--- config.mk ---
export PLATFORM = asap7
export DESIGN_NAME = product_accumulator_flat
export DESIGN_NICKNAME = d
export VERILOG_FILES = /design/src/rtl/product_accumulator_pkg.sv /design/src/rtl/product_accumulator_if.sv /design/src/rtl/product_accumulator_sat_add.sv /design/src/rtl/product_accumulator.sv /design/src/flat_wrapper.sv
export SDC_FILE = /design/constraint.sdc
export NUM_CORES = 1
export LEC_CHECK = 0
export ABC_AREA = 1
export BUFFER_PORTS_ARGS = -buffer_cell BUFx2_ASAP7_75t_R
export CAP_MARGIN = 20
export CORE_MARGIN = 2
export CORE_UTILIZATION = 40
export CORNER = WC
export DETAILED_ROUTE_END_ITERATION = 12
export GPL_TIMING_DRIVEN = 1
export PLACE_DENSITY = 0.63
export SLEW_MARGIN = 20
export SYNTH_ARGS = -nofsm -noshare
export SYNTH_HDL_FRONTEND = slang
export SYNTH_SLANG_ARGS = --single-unit
--- constraint.sdc ---
# times in ps, capacitances in fF
create_clock -name clk -period 1145 [get_ports clk]
set_clock_uncertainty 5 [all_clocks]
set_input_delay 57.25 -clock clk [delete_from_list [all_inputs] [get_ports clk]]
set_output_delay 57.25 -clock clk [all_outputs]
set_load 2 [all_outputs]
--- src/rtl/product_accumulator_pkg.sv ---
// Shared types and default widths for the product accumulator.
// The multiply-accumulate stages import this package.
package acc_pkg;

  localparam int unsigned DefaultDataW = 16;
  localparam int unsigned DefaultAccW  = 24;
  localparam int unsigned DefaultCntW  = 8;

  typedef enum logic [1:0] {
    IDLE  = 2'd0,
    ACCUM = 2'd1,
    HOLD  = 2'd2
  } acc_state_t;

endpackage

--- src/rtl/product_accumulator_if.sv ---
// Input beat and output result handshakes of the product accumulator.
// The master side drives products and takes results; the slave side is the accumulator.
interface product_accumulator_if
  import acc_pkg::*;
#(
  parameter int unsigned DATA_W = DefaultDataW,
  parameter int unsigned ACC_W  = DefaultAccW,
  parameter int unsigned CNT_W  = DefaultCntW
);

  logic [DATA_W-1:0] in_data;
  logic              in_valid;
  logic              in_ready;
  logic [CNT_W-1:0]  frame_len;
  logic [ACC_W-1:0]  out_sum;
  logic              out_valid;
  logic              out_ready;
  logic              out_overflow;

  modport master (
    output in_data,
    output in_valid,
    output frame_len,
    output out_ready,
    input  in_ready,
    input  out_sum,
    input  out_valid,
    input  out_overflow
  );

  modport slave (
    input  in_data,
    input  in_valid,
    input  frame_len,
    input  out_ready,
    output in_ready,
    output out_sum,
    output out_valid,
    output out_overflow
  );

endinterface

--- src/rtl/product_accumulator_sat_add.sv ---
// Unsigned saturating adder: clamps to all-ones on carry-out and flags the carry.
module sat_add
  import acc_pkg::*;
#(
  parameter int unsigned ACC_W = DefaultAccW
) (
  input  logic [ACC_W-1:0] a_i,
  input  logic [ACC_W-1:0] b_i,
  output logic [ACC_W-1:0] sum_o,
  output logic             carry_o
);

  logic [ACC_W:0] raw_sum;

  always_comb begin
    raw_sum = {1'b0, a_i} + {1'b0, b_i};
    carry_o = raw_sum[ACC_W];
    sum_o   = carry_o ? '1 : raw_sum[ACC_W-1:0];
  end

endmodule

--- src/rtl/product_accumulator.sv ---
// Sums a programmable number of consecutive products into a saturating accumulator
// and holds the frame sum on a valid/ready port until it is taken.
module product_accumulator
  import acc_pkg::*;
#(
  parameter int unsigned DATA_W = DefaultDataW,
  parameter int unsigned ACC_W  = DefaultAccW,
  parameter int unsigned CNT_W  = DefaultCntW
) (
  input logic                 clk,
  input logic                 rst_n,
  product_accumulator_if.slave bus
);

  acc_state_t       state_q, state_d;
  logic [ACC_W-1:0] acc_q, acc_d;
  logic [CNT_W-1:0] cnt_q, cnt_d;
  logic [CNT_W-1:0] len_q, len_d;
  logic             ovf_q, ovf_d;
  logic             out_valid_q, out_valid_d;

  logic             beat;
  logic [ACC_W-1:0] add_sum;
  logic             add_carry;
  logic [CNT_W-1:0] cnt_inc;

  sat_add #(
    .ACC_W (ACC_W)
  ) u_sat_add (
    .a_i     (acc_q),
    .b_i     (ACC_W'(bus.in_data)),
    .sum_o   (add_sum),
    .carry_o (add_carry)
  );

  // in_ready depends on state only, never on in_valid or out_ready.
  assign bus.in_ready     = (state_q != HOLD);
  assign bus.out_valid    = out_valid_q;
  assign bus.out_sum      = acc_q;
  assign bus.out_overflow = ovf_q;

  assign beat    = bus.in_valid && bus.in_ready;
  assign cnt_inc = cnt_q + CNT_W'(1);

  always_comb begin
    state_d = state_q;
    acc_d   = acc_q;
    cnt_d   = cnt_q;
    len_d   = len_q;
    ovf_d   = ovf_q;
    unique case (state_q)
      IDLE: begin
        if (beat) begin
          len_d   = (bus.frame_len == '0) ? CNT_W'(1) : bus.frame_len;
          acc_d   = ACC_W'(bus.in_data);
          cnt_d   = CNT_W'(1);
          ovf_d   = 1'b0;
          state_d = (len_d == CNT_W'(1)) ? HOLD : ACCUM;
        end
      end
      ACCUM: begin
        if (beat) begin
          acc_d = add_sum;
          cnt_d = cnt_inc;
          ovf_d = ovf_q | add_carry;
          if (cnt_inc == len_q) begin
            state_d = HOLD;
          end
        end
      end
      HOLD: begin
        if (out_valid_q && bus.out_ready) begin
          state_d = IDLE;
        end
      end
      default: state_d = IDLE;
    endcase
    out_valid_d = (state_d == HOLD);
  end

  always_ff @(posedge clk or negedge rst_n) begin
    if (!rst_n) begin
      state_q     <= IDLE;
      acc_q       <= '0;
      cnt_q       <= '0;
      len_q       <= '0;
      ovf_q       <= 1'b0;
      out_valid_q <= 1'b0;
    end else begin
      state_q     <= state_d;
      acc_q       <= acc_d;
      cnt_q       <= cnt_d;
      len_q       <= len_d;
      ovf_q       <= ovf_d;
      out_valid_q <= out_valid_d;
    end
  end

endmodule
--- src/flat_wrapper.sv ---
// flat-port wrapper written by rule: the top's interface ports become plain ports
module product_accumulator_flat import acc_pkg::*;
#(
  parameter int unsigned DATA_W = DefaultDataW,
  parameter int unsigned ACC_W  = DefaultAccW,
  parameter int unsigned CNT_W  = DefaultCntW
)
  (clk, rst_n, bus_in_data, bus_in_valid, bus_frame_len, bus_out_ready, bus_in_ready, bus_out_sum, bus_out_valid, bus_out_overflow);
  product_accumulator_if #(.DATA_W(DATA_W), .ACC_W(ACC_W), .CNT_W(CNT_W)) bus_i ();
  input logic clk;
  input logic rst_n;
  input wire logic [$bits(bus_i.in_data)-1:0] bus_in_data;
  input wire logic [$bits(bus_i.in_valid)-1:0] bus_in_valid;
  input wire logic [$bits(bus_i.frame_len)-1:0] bus_frame_len;
  input wire logic [$bits(bus_i.out_ready)-1:0] bus_out_ready;
  output wire logic [$bits(bus_i.in_ready)-1:0] bus_in_ready;
  output wire logic [$bits(bus_i.out_sum)-1:0] bus_out_sum;
  output wire logic [$bits(bus_i.out_valid)-1:0] bus_out_valid;
  output wire logic [$bits(bus_i.out_overflow)-1:0] bus_out_overflow;
  assign bus_i.in_data = bus_in_data;
  assign bus_i.in_valid = bus_in_valid;
  assign bus_i.frame_len = bus_frame_len;
  assign bus_i.out_ready = bus_out_ready;
  assign bus_in_ready = bus_i.in_ready;
  assign bus_out_sum = bus_i.out_sum;
  assign bus_out_valid = bus_i.out_valid;
  assign bus_out_overflow = bus_i.out_overflow;
  product_accumulator #(.DATA_W(DATA_W), .ACC_W(ACC_W), .CNT_W(CNT_W)) u_core (.clk(clk), .rst_n(rst_n), .bus(bus_i));
endmodule
Word level (Yosys, flattened, before mapping)
Cells that the tools add are included.
{ "word_totals": {"word_cells": 41, "reg_bits": 44, "output_inout_bits": 27} }
{ "classes": {"eq_ne": 8, "n_bitwise": 1, "n_mux": 17, "addsub": 2, "reduce_logical": 7} }
{ "op_table": {"columns": ["op", "count"], "rows": [
  ["$mux W24", 3],
  ["$pmux W24 S2", 1],
  ["$add A24 B16 Y25", 1],
  ["$mux W8", 3],
  ["$pmux W8 S2", 1],
  ["$mux W2", 5],
  ["$add A8 B1 Y8 const B", 1],
  ["$eq A8 B1 Y1 const B", 1],
  ["$eq A8 B8 Y1", 1],
  ["$logic_not A8 Y1", 1],
  ["$pmux W2 S3", 1],
  ["$eq A2 B2 Y1 const B", 2],
  ["$ne A2 B1 Y1 const B", 2],
  ["$reduce_and A3 Y1", 1],
  ["$eq A2 B1 Y1 const B", 1],
  ["$logic_and A1 B1 Y1", 2],
  ["$logic_not A2 Y1", 1],
  ["$mux W1", 2],
  ["$ne A2 B2 Y1 const B", 1],
  ["$pmux W1 S2", 1],
  ["$reduce_and A2 Y1", 1],
  ["$reduce_bool A2 Y1", 1],
  ["$or A1 B1 Y1", 1]
]} }

Longest topological paths before layout
Gate-level depths: netlist of the first run.
{ "depth": {"word_depth": 7, "ltp_mapped": 12, "ltp_nobuf": 12} }

By module
A second synthesis of the first run with hierarchy kept.
{ "unflattened": {"hier_cells": 574, "area_unflattened_um2": 68.963} }
{ "by_module_without_submodules": {"columns": ["mod", "instances", "cells_each", "area_per_inst_um2"], "rows": [
  ["product_accumulator", 1, 261, 36.319],
  ["sat_add", 1, 313, 32.645]
]} }

Least setup slack after synthesis of the first run
Ideal clock, no wire load.
{ "synth_path": {"path_type": "reg-to-reg", "from": "reg u_core.acc_q[0], in the netlist u_core.bus.out_sum[0]", "to": "reg u_core.acc_q[1], in the netlist u_core.bus.out_sum[1]", "arrival_ps": 502.4, "n_path_buf": 1, "stages_incl_launch_ff": 13, "setup_ps": 37.0, "setup_slack_ps": 600.7, "path_cell_list": "DFFASRHQNx1 INVx2 NAND2x1 FAx1 OAI21x1 AOI21x1 NAND2x1 AOI21x1 OAI21x1 OAI21x1 BUFx6f NOR2x1 OAI21x1"} }
{ "synth_between": {"elab_chain_len": 4} }
{ "synth_lines": {"columns": ["item", "line", "source"], "rows": [
  ["start, declared", "product_accumulator.sv:16", "logic [ACC_W-1:0] acc_q, acc_d;"],
  ["start signal, assigned", "product_accumulator.sv:84", "acc_q <= '0;"],
  ["start signal, assigned", "product_accumulator.sv:91", "acc_q <= acc_d;"],
  ["$add A24 B16 Y25", "product_accumulator_sat_add.sv:16", "raw_sum = {1'b0, a_i} + {1'b0, b_i};"],
  ["$mux W24", "product_accumulator_sat_add.sv:18", "sum_o = carry_o ? '1 : raw_sum[ACC_W-1:0];"],
  ["$mux W24", "product_accumulator.sv:62", "if (beat) begin"],
  ["$pmux W24 S2", "product_accumulator.sv:51", "unique case (state_q)"]
]} }
No other way between the ends. The select of a mux whose other input is x is not followed.
A chain may end at the register's enable or synchronous reset.

Worst setup path after layout of the first run
{ "layout_path": {"from": "reg u_core.acc_q[0], in the netlist u_core.bus.out_sum[0]", "to": "reg u_core.acc_q[10], in the netlist u_core.bus.out_sum[10]"} }
The elaborated chain is that of the path after synthesis.

==> results of run 1 <==
[registers in the layout, summed over array words and instances, names as in the netlist]
name and cells:
u_core.len_q 8, u_core.bus.out_valid 1, u_core.bus.out_overflow 1, u_core.cnt_q 8
u_core.bus.out_sum 24, u_core.state_q 1
[stage by stage]
| step | worst slack, ps | instance area (um^2) | utilization |
|---|---|---|---|
| after floorplan | 601 | 68.0 | - |
| after global placement | 539 | 73.3 | 0.451 |
| after detailed placement | 522 | 73.3 | 0.451 |
| after CTS | 518 | 74.9 | 0.461 |
| after global routing | 487 | 75.3 | 0.464 |
| final | 524 | 75.3 | 0.464 |
[worst max-delay path: stages (launching register included)]
cell,delay [ps]
DFFASRHQNx1_ASAP7_75t_R,112
INVx2_ASAP7_75t_R,28
NAND2x1_ASAP7_75t_R,26
FAx1_ASAP7_75t_R,54
OAI21x1_ASAP7_75t_R,32
AOI21x1_ASAP7_75t_R,39
NAND2x1_ASAP7_75t_R,30
AOI21x1_ASAP7_75t_R,31
OAI21x1_ASAP7_75t_R,34
OAI21x1_ASAP7_75t_R,54
BUFx2_ASAP7_75t_R,86
NOR2x1_ASAP7_75t_R,38
OAI21x1_ASAP7_75t_R,22
[routing by layer]
layer  GRT usage  share of wire  vias up
M1             -              -     1917
M2         0.130           0.38     2610
M3         0.135           0.53      190
M4        0.0174          0.065       39
M5        0.0127          0.024        0
M6             0              0        0
M7             0              0        -
[what timing repair did]
item / in CTS / in global routing
hold endpoints to repair: 30 / 2
hold buffers: 11 / 2
setup endpoints to repair: 0 / 0
[power by group through the flow]
stage	registers [mW]	logic, mW	clock network [mW]
2_1_floorplan	0.0696	0.187	0
3_3_place_gp	0.0747	0.207	0
3_5_place_dp	0.0753	0.209	0
4_1_cts	0.0743	0.210	0.0218
5_1_grt	0.0758	0.221	0.0231
6_report	0.0741	0.209	0.0213
[logic make-up (layout without fill, tap and decap cells)]
logic type | count (synthesis) | in the layout
other cells | 1 | 43
compound gates | 143 | 143
xor+xnor | 44 | 44
simple gates | 207 | 207
buf+inv | 124 | 187
flops | 43 | 43
fa+ha+maj | 1 | 1
[synthesized netlist by cell type, drive strengths merged]
library cell  number
XNOR2             16
TIEHI              1
NOR2              97
BUF               18
NAND2             65
AO32               3
OR4                2
OA22               1
AND3              13
XOR2              28
AOI21             47
OAI21             62
FA                 1
AOI22              2
INV              106
AO22               3
OR3                1
NAND3             12
OA21               3
AND4               1
AND2              12
OAI22              4
DFFASRHQN         43
AO21              18
NOR3               4
[cell type report]
cell class,count,share of cell area
clock buffers,5,0.00678
tie cells,43,0.0250
multi-input cells,395,0.575
flip-flops and latches,43,0.216
well taps,94,0.0364
repair buffers,73,0.0718
clock inverters,3,0.00387
inverters,106,0.0651
[final timing paths]
check / end / slack, ps / depth (start not counted)
hold / removal: u_core.bus.out_sum[14]$_DFFE_PN0P_ / 3 / 2
hold reg to reg: u_core.cnt_q[4]$_DFFE_PN0P_ / 88 / 1
max in group asynchronous: u_core.bus.out_sum[18]$_DFFE_PN0P_ / 960 / 3
setup / recovery: u_core.bus.out_sum[10]$_DFFE_PN0P_ / 524 / 12
min in group clk: u_core.bus.out_sum[13]$_DFFE_PN0P_ / 4 / 3
setup reg to reg: u_core.bus.out_sum[10]$_DFFE_PN0P_ / 524 / 12
==> reports/results.txt, run 1 <==
The count of final setup violators is 0, and the number of hold violations in the final report is 0. The netlist uses 33 different library cells. The post-synthesis share of cell area spent on full adders, half adders and majority gates is 0.00309, and the overall die width is 16.9 um. Of all cell types, the one taking the most synthesized area is DFFASRHQNx1_ASAP7_75t_R. The run gives 5 as the number of buffers created by CTS. The buffer cell driving the clock tree root was BUFx4_ASAP7_75t_R. The die is 16.9 um tall. The post-layout instance count excluding filler cells was 762; the core outline area was 162 um^2. The worst setup path is captured at a flop. The post-detailed-route count of antenna-violating nets is 0. STA classifies the critical path startpoint as a flop. Clock tree synthesis found a total of 43 sinks.

The sequential share of power was 0.244; the via count of the first global-routing pass was 4643. The combinational family with the most area after synthesis was simple AND/OR/NAND/NOR gates. Dividing the detail-routed wire length by the instance count gives 1.83 um.

The type of the tightest min-delay check was in2async. After detailed routing, the number of remaining DRC violations is 0. Setup TNS after final layout: 0 ps. At the later pin of the worst-skew pair, clock insertion delay measures 88 ps.

The layout-stage area growth over the synthesis result came out at 13.9%. For the worst setup path, the data arrival time is 676 ps. The xor/xnor cell area share of the yosys netlist came out at 0.107. Detailed placement finished with a half-perimeter wire length of 1150 um.

The clock transition at the register clock pins on the worst setup and hold paths after CTS came out at 45 ps. TritonCTS built the clock tree. For the critical path required time, the log shows 1200 ps.

The worst setup path is of the reg2reg kind. After detailed routing, the wire length on M2 is 528 um. The number of buffer cells added on primary ports works out to 54. The post-synthesis compound-gate area fraction was 0.247; the combinational share of power was 0.686. In this run, synthesis produced a sequential element count of 43. Yosys attributes the largest share of cell area to DFFASRHQNx1_ASAP7_75t_R (25%), NOR2x1_ASAP7_75t_R (13%), OAI21x1_ASAP7_75t_R (11%). The power consumption is 304 uW, and the total area of sequential cells is 16.3 um^2.

For the count of final max-slew check failures, the log shows 0. The commonest non-fill, non-tap cell in the layout was NOR2x1_ASAP7_75t_R. The worst setup path startpoint is u_core.bus.out_sum[0]$_DFFE_PN0P_. For this run, the post-layout net count is 696. Setup repair after global routing left no endpoint under its margin. The portion of synthesized cell area occupied by the leading cell type is 0.247, and the fraction of the cycle the final worst path needs is 0.543. The routed wire length on M4 is 90 um, and the minimum clock period is 621 ps.

The global route total overflow was 0. The run finished with clean final reports. In this run the static leakage power is 715 nW. The final route contains 4756 vias.

In this run the power density over the cells is 4040 nW/um^2. Deepest clock path buffer count: 2. The congestion estimate from routability-driven global placement came to 0.583. Sequential element share of the synthesized area: 0.247.

For the maximum number of pins on one net before global-route repair, the log shows 24. The top cell types in the final layout, fill and taps aside, are NOR2x1_ASAP7_75t_R (97), INVx1_ASAP7_75t_R (94), BUFx2_ASAP7_75t_R (71). Peak ir drop on the vdd network: 0.987 mV. On the final layout, the worst hold slack is 3.01 ps. The pre-antenna-repair detailed-routing pass consisted of 4 iterations.

The post-synthesis cell count came out at 563. The routed design has 1390 um of wire. The startpoint identified for the worst register-to-register timing path is u_core.bus.out_sum[0]$_DFFE_PN0P_. The average cell area after synthesis works out to 0.117 um^2.

The fraction of layout instances using a drive strength above 1 is 0.232, and the M3 wirelength from detailed routing is 741 um. The portion of total power attributed to the clock network is 0.070. The first global-routing pass estimated 2300 um of wire. In this run the worst path has a maximum fanout of 11. The tools report the power spent charging and discharging nets as 152 uW. The relative max-transition margin is 0.399, and the number of buffers inserted by post-CTS setup repair is 0. The area share of and/or/nand/nor cells after synthesis works out to 0.297. Dividing the detail-routed via count by the number of cells gives 6.24. Row generation in the floorplan step produced 47 rows. Fill cells in the final layout number 870.

The switching share of power is 0.501, and the total of warnings raised by yosys is 1. Static timing analysis puts the maximum clock frequency at 1610 MHz. Once placement completed, the tool counted placed cells totaling 739. The number of primary I/O pins was 55.

The multi-input logic area was 43.3 um^2. The floorplan step defined a die boundary enclosing 284 um^2. The tool flagged a number of max-cap violations equal to 0. The logs give 66.1 um^2 for the post-synthesis cell area and 151 uW for the internal power contribution.

The H-tree was split into 2 levels. The initial core utilization is 0.407, and the overall fraction of global-route tracks in use is 0.0617. For the pin with the worst max-slew slack, the measured transition is 192 ps.

The logs give 0 for the final antenna diode count and 70 for the initial DRC count. Once the clock tree was built, the resizer swapped 0 gates to a different size.
Power figures use the tool's default switching activity.
==> run 2: changes to the inputs <==
- ABC_AREA: 1 -> 0
- PLACE_DENSITY: 0.63 -> 0.66
- clock period: 1145 -> 540 ps (I/O delays scaled with it)
==> run 2 against run 1 <==
Net effect: sequential power grew 100%; combinational power grew 110%; highest routed layer unchanged; worst hold slack gained 9.7 ps; the run now ends with setup timing unresolved; global-route usage shrank 0.15 points; die area shrank 15%; via count shrank 7.1%; flip-flop and latch count is the same; non-clock buffer count grew 63; total power grew 110%.
==> reports/results.txt, run 2 <==
The logs give 0 (unchanged) for the post-detailed-route count of antenna-violating nets and 702 (-19%) for the filler cell count in the final layout. The portion of synthesized cell area occupied by the leading cell type works out to 0.308 (+0.0615). The tools report the total number of clock tree sinks as 43 (unchanged). The critical path required time came out at 590 ps (-610 ps). The die boundary height works out to 15.5 um (-8.0%). The DRC violations left is 0 (unchanged).

The tools report the post-synthesis cell area as 52.9 um^2 (-20%). The relative max-transition margin is 0.278 (-0.121), and the proportion of synthesized flip-flops having asynchronous set or reset is 1.00 (unchanged). The tools report the initial core utilization as 0.408 (+0.000447). The fraction of the cycle the final worst path needs works out to 1.07 (+0.526).

The min-delay analysis places its worst path in the category in2reg. The post-synthesis compound-gate area fraction was 0.271 (+0.0232); the via count of the first global-routing pass was 4020 (-13%). In this run the top signal layer used is M5. The final wirelength is 1220 um (-12%). The fraction of layout instances using a drive strength above 1 is 0.505 (+0.273). The number of H-tree branching levels came out at 2 (unchanged). The tools report the number of nets in the layout as 595 (-15%). The total instance count after detailed placement is 605 (-18%), and the flop and latch count out of synthesis is 43 (unchanged). The checks that failed: setup timing. The post-layout instance count excluding filler cells is 650 (-15%), and the maximum number of pins on one net before global-route repair is 34 (+42%). The critical path is of the reg2reg type. The run gives 0 (unchanged) as the number of hold violations in the final report. For the M3 wirelength from detailed routing, the log shows 593 um (-20%). The maximum frequency from static timing analysis is 1730 MHz (+7.7%), and the final antenna diode count is 0 (unchanged). Leaving out fill and tap cells, the most frequent cell in the layout is BUFx2_ASAP7_75t_R. The count of final max-slew check failures is 0 (unchanged), and the overall die width is 15.5 um (-8.0%). The run gives 485 um (-8.1%) as the total routed wire length on the M2 layer.

The logs give 0 (unchanged) for the global route total overflow and 98 um (+8.9%) for the routed wire length on M4. The final worst slack is -36.9 ps (-561 ps). The sequential element share of the synthesized area was 0.308 (+0.0615).

After synthesis, the most frequently instantiated cells are DFFASRHQNx1_ASAP7_75t_R (43), NAND2x1_ASAP7_75t_R (35), INVx1_ASAP7_75t_R (31), XNOR2x2_ASAP7_75t_R (31), AO21x1_ASAP7_75t_R (30). The average cell area after synthesis works out to 0.132 um^2 (+12%). The combinational family with the most area after synthesis is compound AO/OA/AOI/OAI gates. The logs give 0.0602 (-0.00150) for the overall fraction of global-route tracks in use and 83 ps (-5 ps) for the clock latency of the later-clocked register in the worst-skew pair.

The xor/xnor cell area share of the yosys netlist was 0.112 (+0.00526). The peak ir drop on the vdd network was 3.08 mV (+210%). In the synthesized netlist the dominant register cell turns out to be DFFASRHQNx1_ASAP7_75t_R. The worst register-to-register path begins at u_core.bus.out_sum[0]$_DFFE_PN0P_. Number of vias in the routed layout: 4419 (-7.1%). Clock transition at the register clock pins on the worst setup and hold paths after CTS: 39 ps (-6 ps).

The layout-stage area growth over the synthesis result was 26.2%. The top cell types in the final layout, fill and taps aside, are BUFx2_ASAP7_75t_R (126), DFFASRHQNx1_ASAP7_75t_R (43), TIEHIx1_ASAP7_75t_R (43). Among all cell types in the netlist, the one instantiated most often is DFFASRHQNx1_ASAP7_75t_R. The count of final setup violators is 23 (+23).

Final standard cell area without fillers: 66.8 um^2 (-11%). In this run the clock root is driven by a BUFx4_ASAP7_75t_R. The die footprint is 240 um^2 (-15%), and the count of max-cap constraint violations is 0 (unchanged).

The post-detailed-route wirelength per cell was 1.88 um (+2.6%). The worst register-to-register path ends at u_core.bus.out_sum[18]$_DFFE_PN0P_. Endpoint of the most critical setup path: u_core.bus.out_sum[18]$_DFFE_PN0P_. The flow ran to the end, but the final reports show violations.

The minimum clock period was 577 ps (-44.3 ps); the area share of and/or/nand/nor cells after synthesis was 0.226 (-0.0706). The post-synthesis share of cell area spent on full adders, half adders and majority gates was 0.0163 (+0.0132); the core outline area was 130 um^2 (-20%). The signal arrival time at the worst endpoint is 627 ps (-49 ps), and the worst setup timing slack at the placement stage is -33.8 ps (-555 ps). Setup slack of the worst register-to-register path: -37 ps (-561 ps). The static leakage power was 652 nW (-8.8%).

The depth of the worst register-to-register path is 12 (unchanged), and the total of warnings raised by yosys is 1 (unchanged). The tools report the HPWL reported at the end of detailed placement as 938 um (-18%). The number of buffers created by CTS was 5 (unchanged); the global-route wire length before repair was 1940 um (-15%). The mean number of vias per cell came out at 6.80 (+8.9%). The tools report the final estimated routing congestion in global placement as 0.541 (-7.2%). Post-synthesis cell count: 401 (-29%). The slew of the pin with the lowest slew margin works out to 231 ps (+38.7 ps). The tools report the worst setup path startpoint as u_core.bus.out_sum[0]$_DFFE_PN0P_. Number of buffer cells added on primary ports: 54 (unchanged). The number of placement rows was 42 (-11%). The deepest clock path buffer count was 2 (unchanged). Flip-flop count of the largest register after layout: 24 (unchanged). Setup repair after global routing could not meet its margin everywhere. Startpoint type of the worst setup path: a flop.

TritonCTS built the clock tree. By area the synthesized netlist is led by DFFASRHQNx1_ASAP7_75t_R (31%), XNOR2x2_ASAP7_75t_R (9.4%), NAND2x1_ASAP7_75t_R (5.8%). The power per unit of standard cell area is 9350 nW/um^2 (+130%). Count of unique library cells instantiated by Yosys: 40 (+21%). For the detailed-router iteration count before antenna repair, the log shows 4 (unchanged). The capturing element type of the critical path was a flop.

The maximum fanout encountered on the critical timing path is 6 (-5). The initial DRC count is 104 (+49%), and the number of primary I/O pins is 55 (unchanged). For the post-placement cell area, the log shows 63.0 um^2 (-14%). The library cell occupying the most area in the post-synthesis netlist was DFFASRHQNx1_ASAP7_75t_R.
-- run 2: changes by cell type after synthesis, sizes merged, moves of 11 or more --
cell | before | now
NOR2 | 97 | 15
INV | 106 | 40
OAI21 | 62 | 12
AOI21 | 47 | 5
NAND2 | 65 | 35
OA21 | 3 | 28
XOR2 | 28 | 5
OR3 | 1 | 23
XNOR2 | 16 | 32
AND2 | 12 | 25
OA211 | 0 | 13
AO21 | 18 | 30
OR2 | 0 | 11
-- run 2: layer usage --
metal  vias up  track usage
M2        2459        0.138
M6           0            0
M5           0       0.0164
M1        1688            -
M7           -            0
M4          36       0.0144
M3         236        0.122
-- run 2: cell families (layout without fill, tap and decap cells) --
family,after synthesis,in the layout
fa+ha+maj,6,6
flops,43,43
simple gates,132,132
compound gates,122,122
xor+xnor,37,37
buf+inv,60,183
other cells,1,43
-- run 2: through the flow --
stage / power [mW] / setup TNS (ps) / utilization / hold slack (ps)
after floorplan: 0.492 / -1054 / - / -6.25
after global placement: 0.571 / -280 / 0.485 / 60.0
final: 0.624 / -619 / 0.514 / 12.7
after CTS: 0.622 / -474 / 0.509 / 1.36
after detailed placement: 0.576 / -387 / 0.485 / 60.4
after global routing: 0.651 / -1027 / 0.514 / 8.98
-- run 2: layout make-up --
| cell class | count | area (um^2) | share of cell area |
|---|---|---|---|
| Clock buffer | 5 | 0.510 | 0.00764 |
| Clock inverter | 2 | 0.160 | 0.00240 |
| Inverter | 40 | 1.92 | 0.0288 |
| Multi-Input combinational cell | 297 | 33.1 | 0.496 |
| Sequential cell | 43 | 16.3 | 0.244 |
| Tap cell | 84 | 2.45 | 0.0367 |
| Tie cell | 43 | 1.88 | 0.0282 |
| Timing Repair Buffer | 136 | 10.4 | 0.156 |
-- run 2: where the power goes --
part / switching [mW] / internal [mW] / leakage [nW] / total, mW
logic: 0.186 / 0.247 / 541 / 0.434
clock network: 0.0250 / 0.0145 / 10.7 / 0.0395
registers: 0.0334 / 0.117 / 100 / 0.151
total: 0.245 / 0.379 / 652 / 0.624
-- run 2: worst min-delay path by stage --
stage | from | depth (start not counted) | to | slack, ps
final | bus_in_valid | 3 | u_core.bus.out_valid$_DFF_PN0_ | 13
after global routing | bus_in_valid | 3 | u_core.bus.out_valid$_DFF_PN0_ | 9
after CTS | rst_n | 2 | u_core.bus.out_sum[9]$_DFFE_PN0P_ | 1
after detailed placement | bus_frame_len[4] | 2 | u_core.len_q[4]$_DFFE_PN0P_ | 60
after global placement | bus_frame_len[4] | 2 | u_core.len_q[4]$_DFFE_PN0P_ | 60
after floorplan | rst_n | 0 | u_core.bus.out_overflow$_DFFE_PN0P_ | -6
-- run 2: worst max-delay path, cell delays in order, from the launching register on --
cell and delay, ps:
DFFASRHQNx1_ASAP7_75t_R 104, INVx2_ASAP7_75t_R 27, NAND2x2_ASAP7_75t_R 17, FAx1_ASAP7_75t_R 43, MAJx2_ASAP7_75t_R 50, OA211x2_ASAP7_75t_R 40, OA211x2_ASAP7_75t_R 42, OA21x2_ASAP7_75t_R 39
AOI21x1_ASAP7_75t_R 30, BUFx6f_ASAP7_75t_R 39, BUFx6f_ASAP7_75t_R 26, OR4x1_ASAP7_75t_R 63, NAND3x1_ASAP7_75t_R 22
-- run 2: what timing repair did --
item,CTS,global route
endpoints found under the hold margin,51,7
resized for setup,2,1
pin swaps,17,7
hold buffers,29,3
setup buffers,2,2
endpoints found under the setup margin,23,23
==> run 3: changes to the inputs <==
- SKIP_CTS_REPAIR_TIMING: default -> 1
==> run 3 against run 2 <==
Net effect: the flow still finishes with violations (setup timing); sequential power hardly changed; worst hold slack better by 0.80 ps; worst setup slack better by 3.0 ps; highest routed layer unchanged.
==> reports/results.txt, run 3 (synthesized netlist as in run 2, its figures left out) <==
The fraction of the cycle the final worst path needs was 1.06 (-0.00564). The number of hold violations in the final report is 0 (unchanged), and the minimum clock period is 574 ps (-3.05 ps). The highest cell delay on the worst timing path is 98 ps (-6 ps). The total number of clock tree sinks is 43 (unchanged). The final reports fail on setup timing. Setup repair after global routing could not meet its margin everywhere. For the DRC violations left, the log shows 0 (unchanged). The number of nets in the layout came out at 592 (-0.50%). The critical path goes through INVx2, NAND2x2, FAx1, MAJx2, OA211x2, OA211x2, OA21x2, AOI21x1, BUFx6f, OR2x2, OA21x2, OA21x2.

The root buffer cell chosen for the clock tree is BUFx4_ASAP7_75t_R. Flip-flop count of the largest register after layout: 24 (unchanged). TritonCTS built the clock tree.

The maximum fanout encountered on the critical timing path is 7 (+1). The detailed-router iteration count before antenna repair is 4 (unchanged), and the relative max-transition margin is 0.280 (+0.00219). The tools report the worst setup timing slack at the placement stage as -33.8 ps (unchanged). Number of buffer cells added on primary ports: 54 (unchanged).

The number of H-tree branching levels was 2 (unchanged). For the post-detailed-route count of antenna-violating nets, the log shows 0 (unchanged). Number of primary I/O pins: 55 (unchanged). The logs give 3864 (-3.9%) for the via count of the first global-routing pass and 0 (unchanged) for the final antenna diode count. The total instance count after detailed placement was 605 (unchanged). Post-layout instance count excluding filler cells: 647 (-0.46%). The tools report the die footprint as 240 um^2 (unchanged).

Final standard cell area without fillers: 66.5 um^2 (-0.44%). The worst setup path is captured at a flop. The final wirelength was 1210 um (-0.57%); the core outline area was 130 um^2 (unchanged). The power per unit of standard cell area is 9330 nW/um^2 (-0.22%), and the static leakage power is 647 nW (-0.79%).

The initial DRC count came out at 140 (+35%). The type of the tightest min-delay check is in2reg. The count of max-cap constraint violations was 0 (unchanged); the slew of the pin with the lowest slew margin was 230 ps (-0.700 ps). For the worst hold margin, the log shows 13.5 ps (+0.797 ps). The classification of the worst setup path is reg2reg. The final estimated routing congestion in global placement was 0.541 (unchanged). The run gives 0 (unchanged) as the global route total overflow. The final worst slack was -33.9 ps (+3.05 ps); the layout-stage area growth over the synthesis result was 25.7%.

The initial core utilization is 0.408 (unchanged). The largest individual stage delay along the critical path comes from the cell DFFASRHQNx1_ASAP7_75t_R. The overall die width works out to 15.5 um (unchanged).

The maximum number of pins on one net before global-route repair came out at 34 (unchanged). The global-route wire length before repair came out at 1900 um (-2.2%). The HPWL reported at the end of detailed placement is 938 um (unchanged), and the number of buffers created by CTS is 5 (unchanged). The count of final max-slew check failures was 0 (unchanged); the count of final setup violators was 23 (unchanged). The tools report the overall fraction of global-route tracks in use as 0.0592 (-0.000991). The tools report the critical path required time as 592 ps (+2 ps). The fraction of layout instances using a drive strength above 1 is 0.503 (-0.00264), and the maximum frequency from static timing analysis is 1740 MHz (+0.53%). The most numerous cell on the critical path is OA21x2_ASAP7_75t_R. The logs give 626 ps (about the same) for the signal arrival time at the worst endpoint and 0.512 (-0.00225) for the utilization of the core after routing. In the layout the commonest cells are BUFx2_ASAP7_75t_R (124), DFFASRHQNx1_ASAP7_75t_R (43), TIEHIx1_ASAP7_75t_R (43). The peak ir drop on the vdd network is 3.20 mV (+3.6%), and the clock transition at the register clock pins on the worst setup and hold paths after CTS is 39 ps (about the same).

Number of placement rows: 42 (unchanged). Leaving out fill and tap cells, the most frequent cell in the layout is BUFx2_ASAP7_75t_R. The post-placement cell area is 63.0 um^2 (unchanged).

The number of vias in the routed layout came out at 4397 (-0.50%). Post-detailed-route wirelength per cell: 1.87 um (-0.11%). The die boundary height came out at 15.5 um (unchanged).

The clock latency of the later-clocked register in the worst-skew pair is 83 ps (about the same). The startpoint type of the worst setup path was a flop. The deepest clock path buffer count came out at 2 (unchanged). The mean number of vias per cell was 6.80 (about the same). The run finished, with violations left.
[run 3: power breakdown]
| part | total, mW | leakage [nW] | switching, mW | internal [mW] |
|---|---|---|---|---|
| Clock | 0.0397 | 10.7 | 0.0251 | 0.0145 |
| Sequential | 0.151 | 100 | 0.0334 | 0.117 |
| Combinational | 0.430 | 536 | 0.185 | 0.244 |
[run 3: path summary, 6_finish.rpt]
check,from,endpoint,slack (ps),cells past startpoint
hold reg to reg,u_core.bus.out_overflow$_DFFE_PN0P_,u_core.bus.out_overflow$_DFFE_PN0P_,80,1
hold / removal,bus_in_valid,u_core.bus.out_valid$_DFF_PN0_,13,3
setup reg to reg,u_core.bus.out_sum[0]$_DFFE_PN0P_,u_core.bus.out_sum[20]$_DFFE_PN0P_,-34,12
min in group asynchronous,rst_n,u_core.bus.out_sum[12]$_DFFE_PN0P_,21,5
setup / recovery,u_core.bus.out_sum[0]$_DFFE_PN0P_,u_core.bus.out_sum[20]$_DFFE_PN0P_,-34,12
max in group asynchronous,rst_n,u_core.bus.out_sum[13]$_DFFE_PN0P_,377,7
[run 3: per-layer routing]
| layer | vias up | routed length (um) | global-route usage |
|---|---|---|---|
| M1 | 1682 | - | - |
| M2 | 2458 | 488 | 0.136 |
| M3 | 217 | 584 | 0.117 |
| M4 | 40 | 93 | 0.0178 |
| M5 | 0 | 46 | 0.0167 |
| M6 | 0 | 0 | 0 |
| M7 | - | 0 | 0 |
[run 3: through the flow]
stage	power (mW)	setup TNS [ps]
after floorplan	0.492	-1054
after global placement	0.571	-280
after detailed placement	0.576	-387
after CTS	0.616	-495
after global routing	0.647	-1008
final	0.620	-540
[run 3: area by class of cell]
type	count	area [um^2]
tap	84	2.45
clock inverter	2	0.160
clock buffer	5	0.510
timing repair buffer	133	10.1
sequential	43	16.3
multi-input combinational	297	33.1
fill	708	63.3
inverter	40	1.92
tie	43	1.88
[run 3: critical path, delay by kind of cell, from the launching register on]
family | cells | cell delay (ps)
AOI/OAI and AO/OA | 6 | 243
adders and majority gates | 2 | 84
and+or+nand+nor | 2 | 53
DFF | 1 | 98
buffers and inverters | 2 | 63
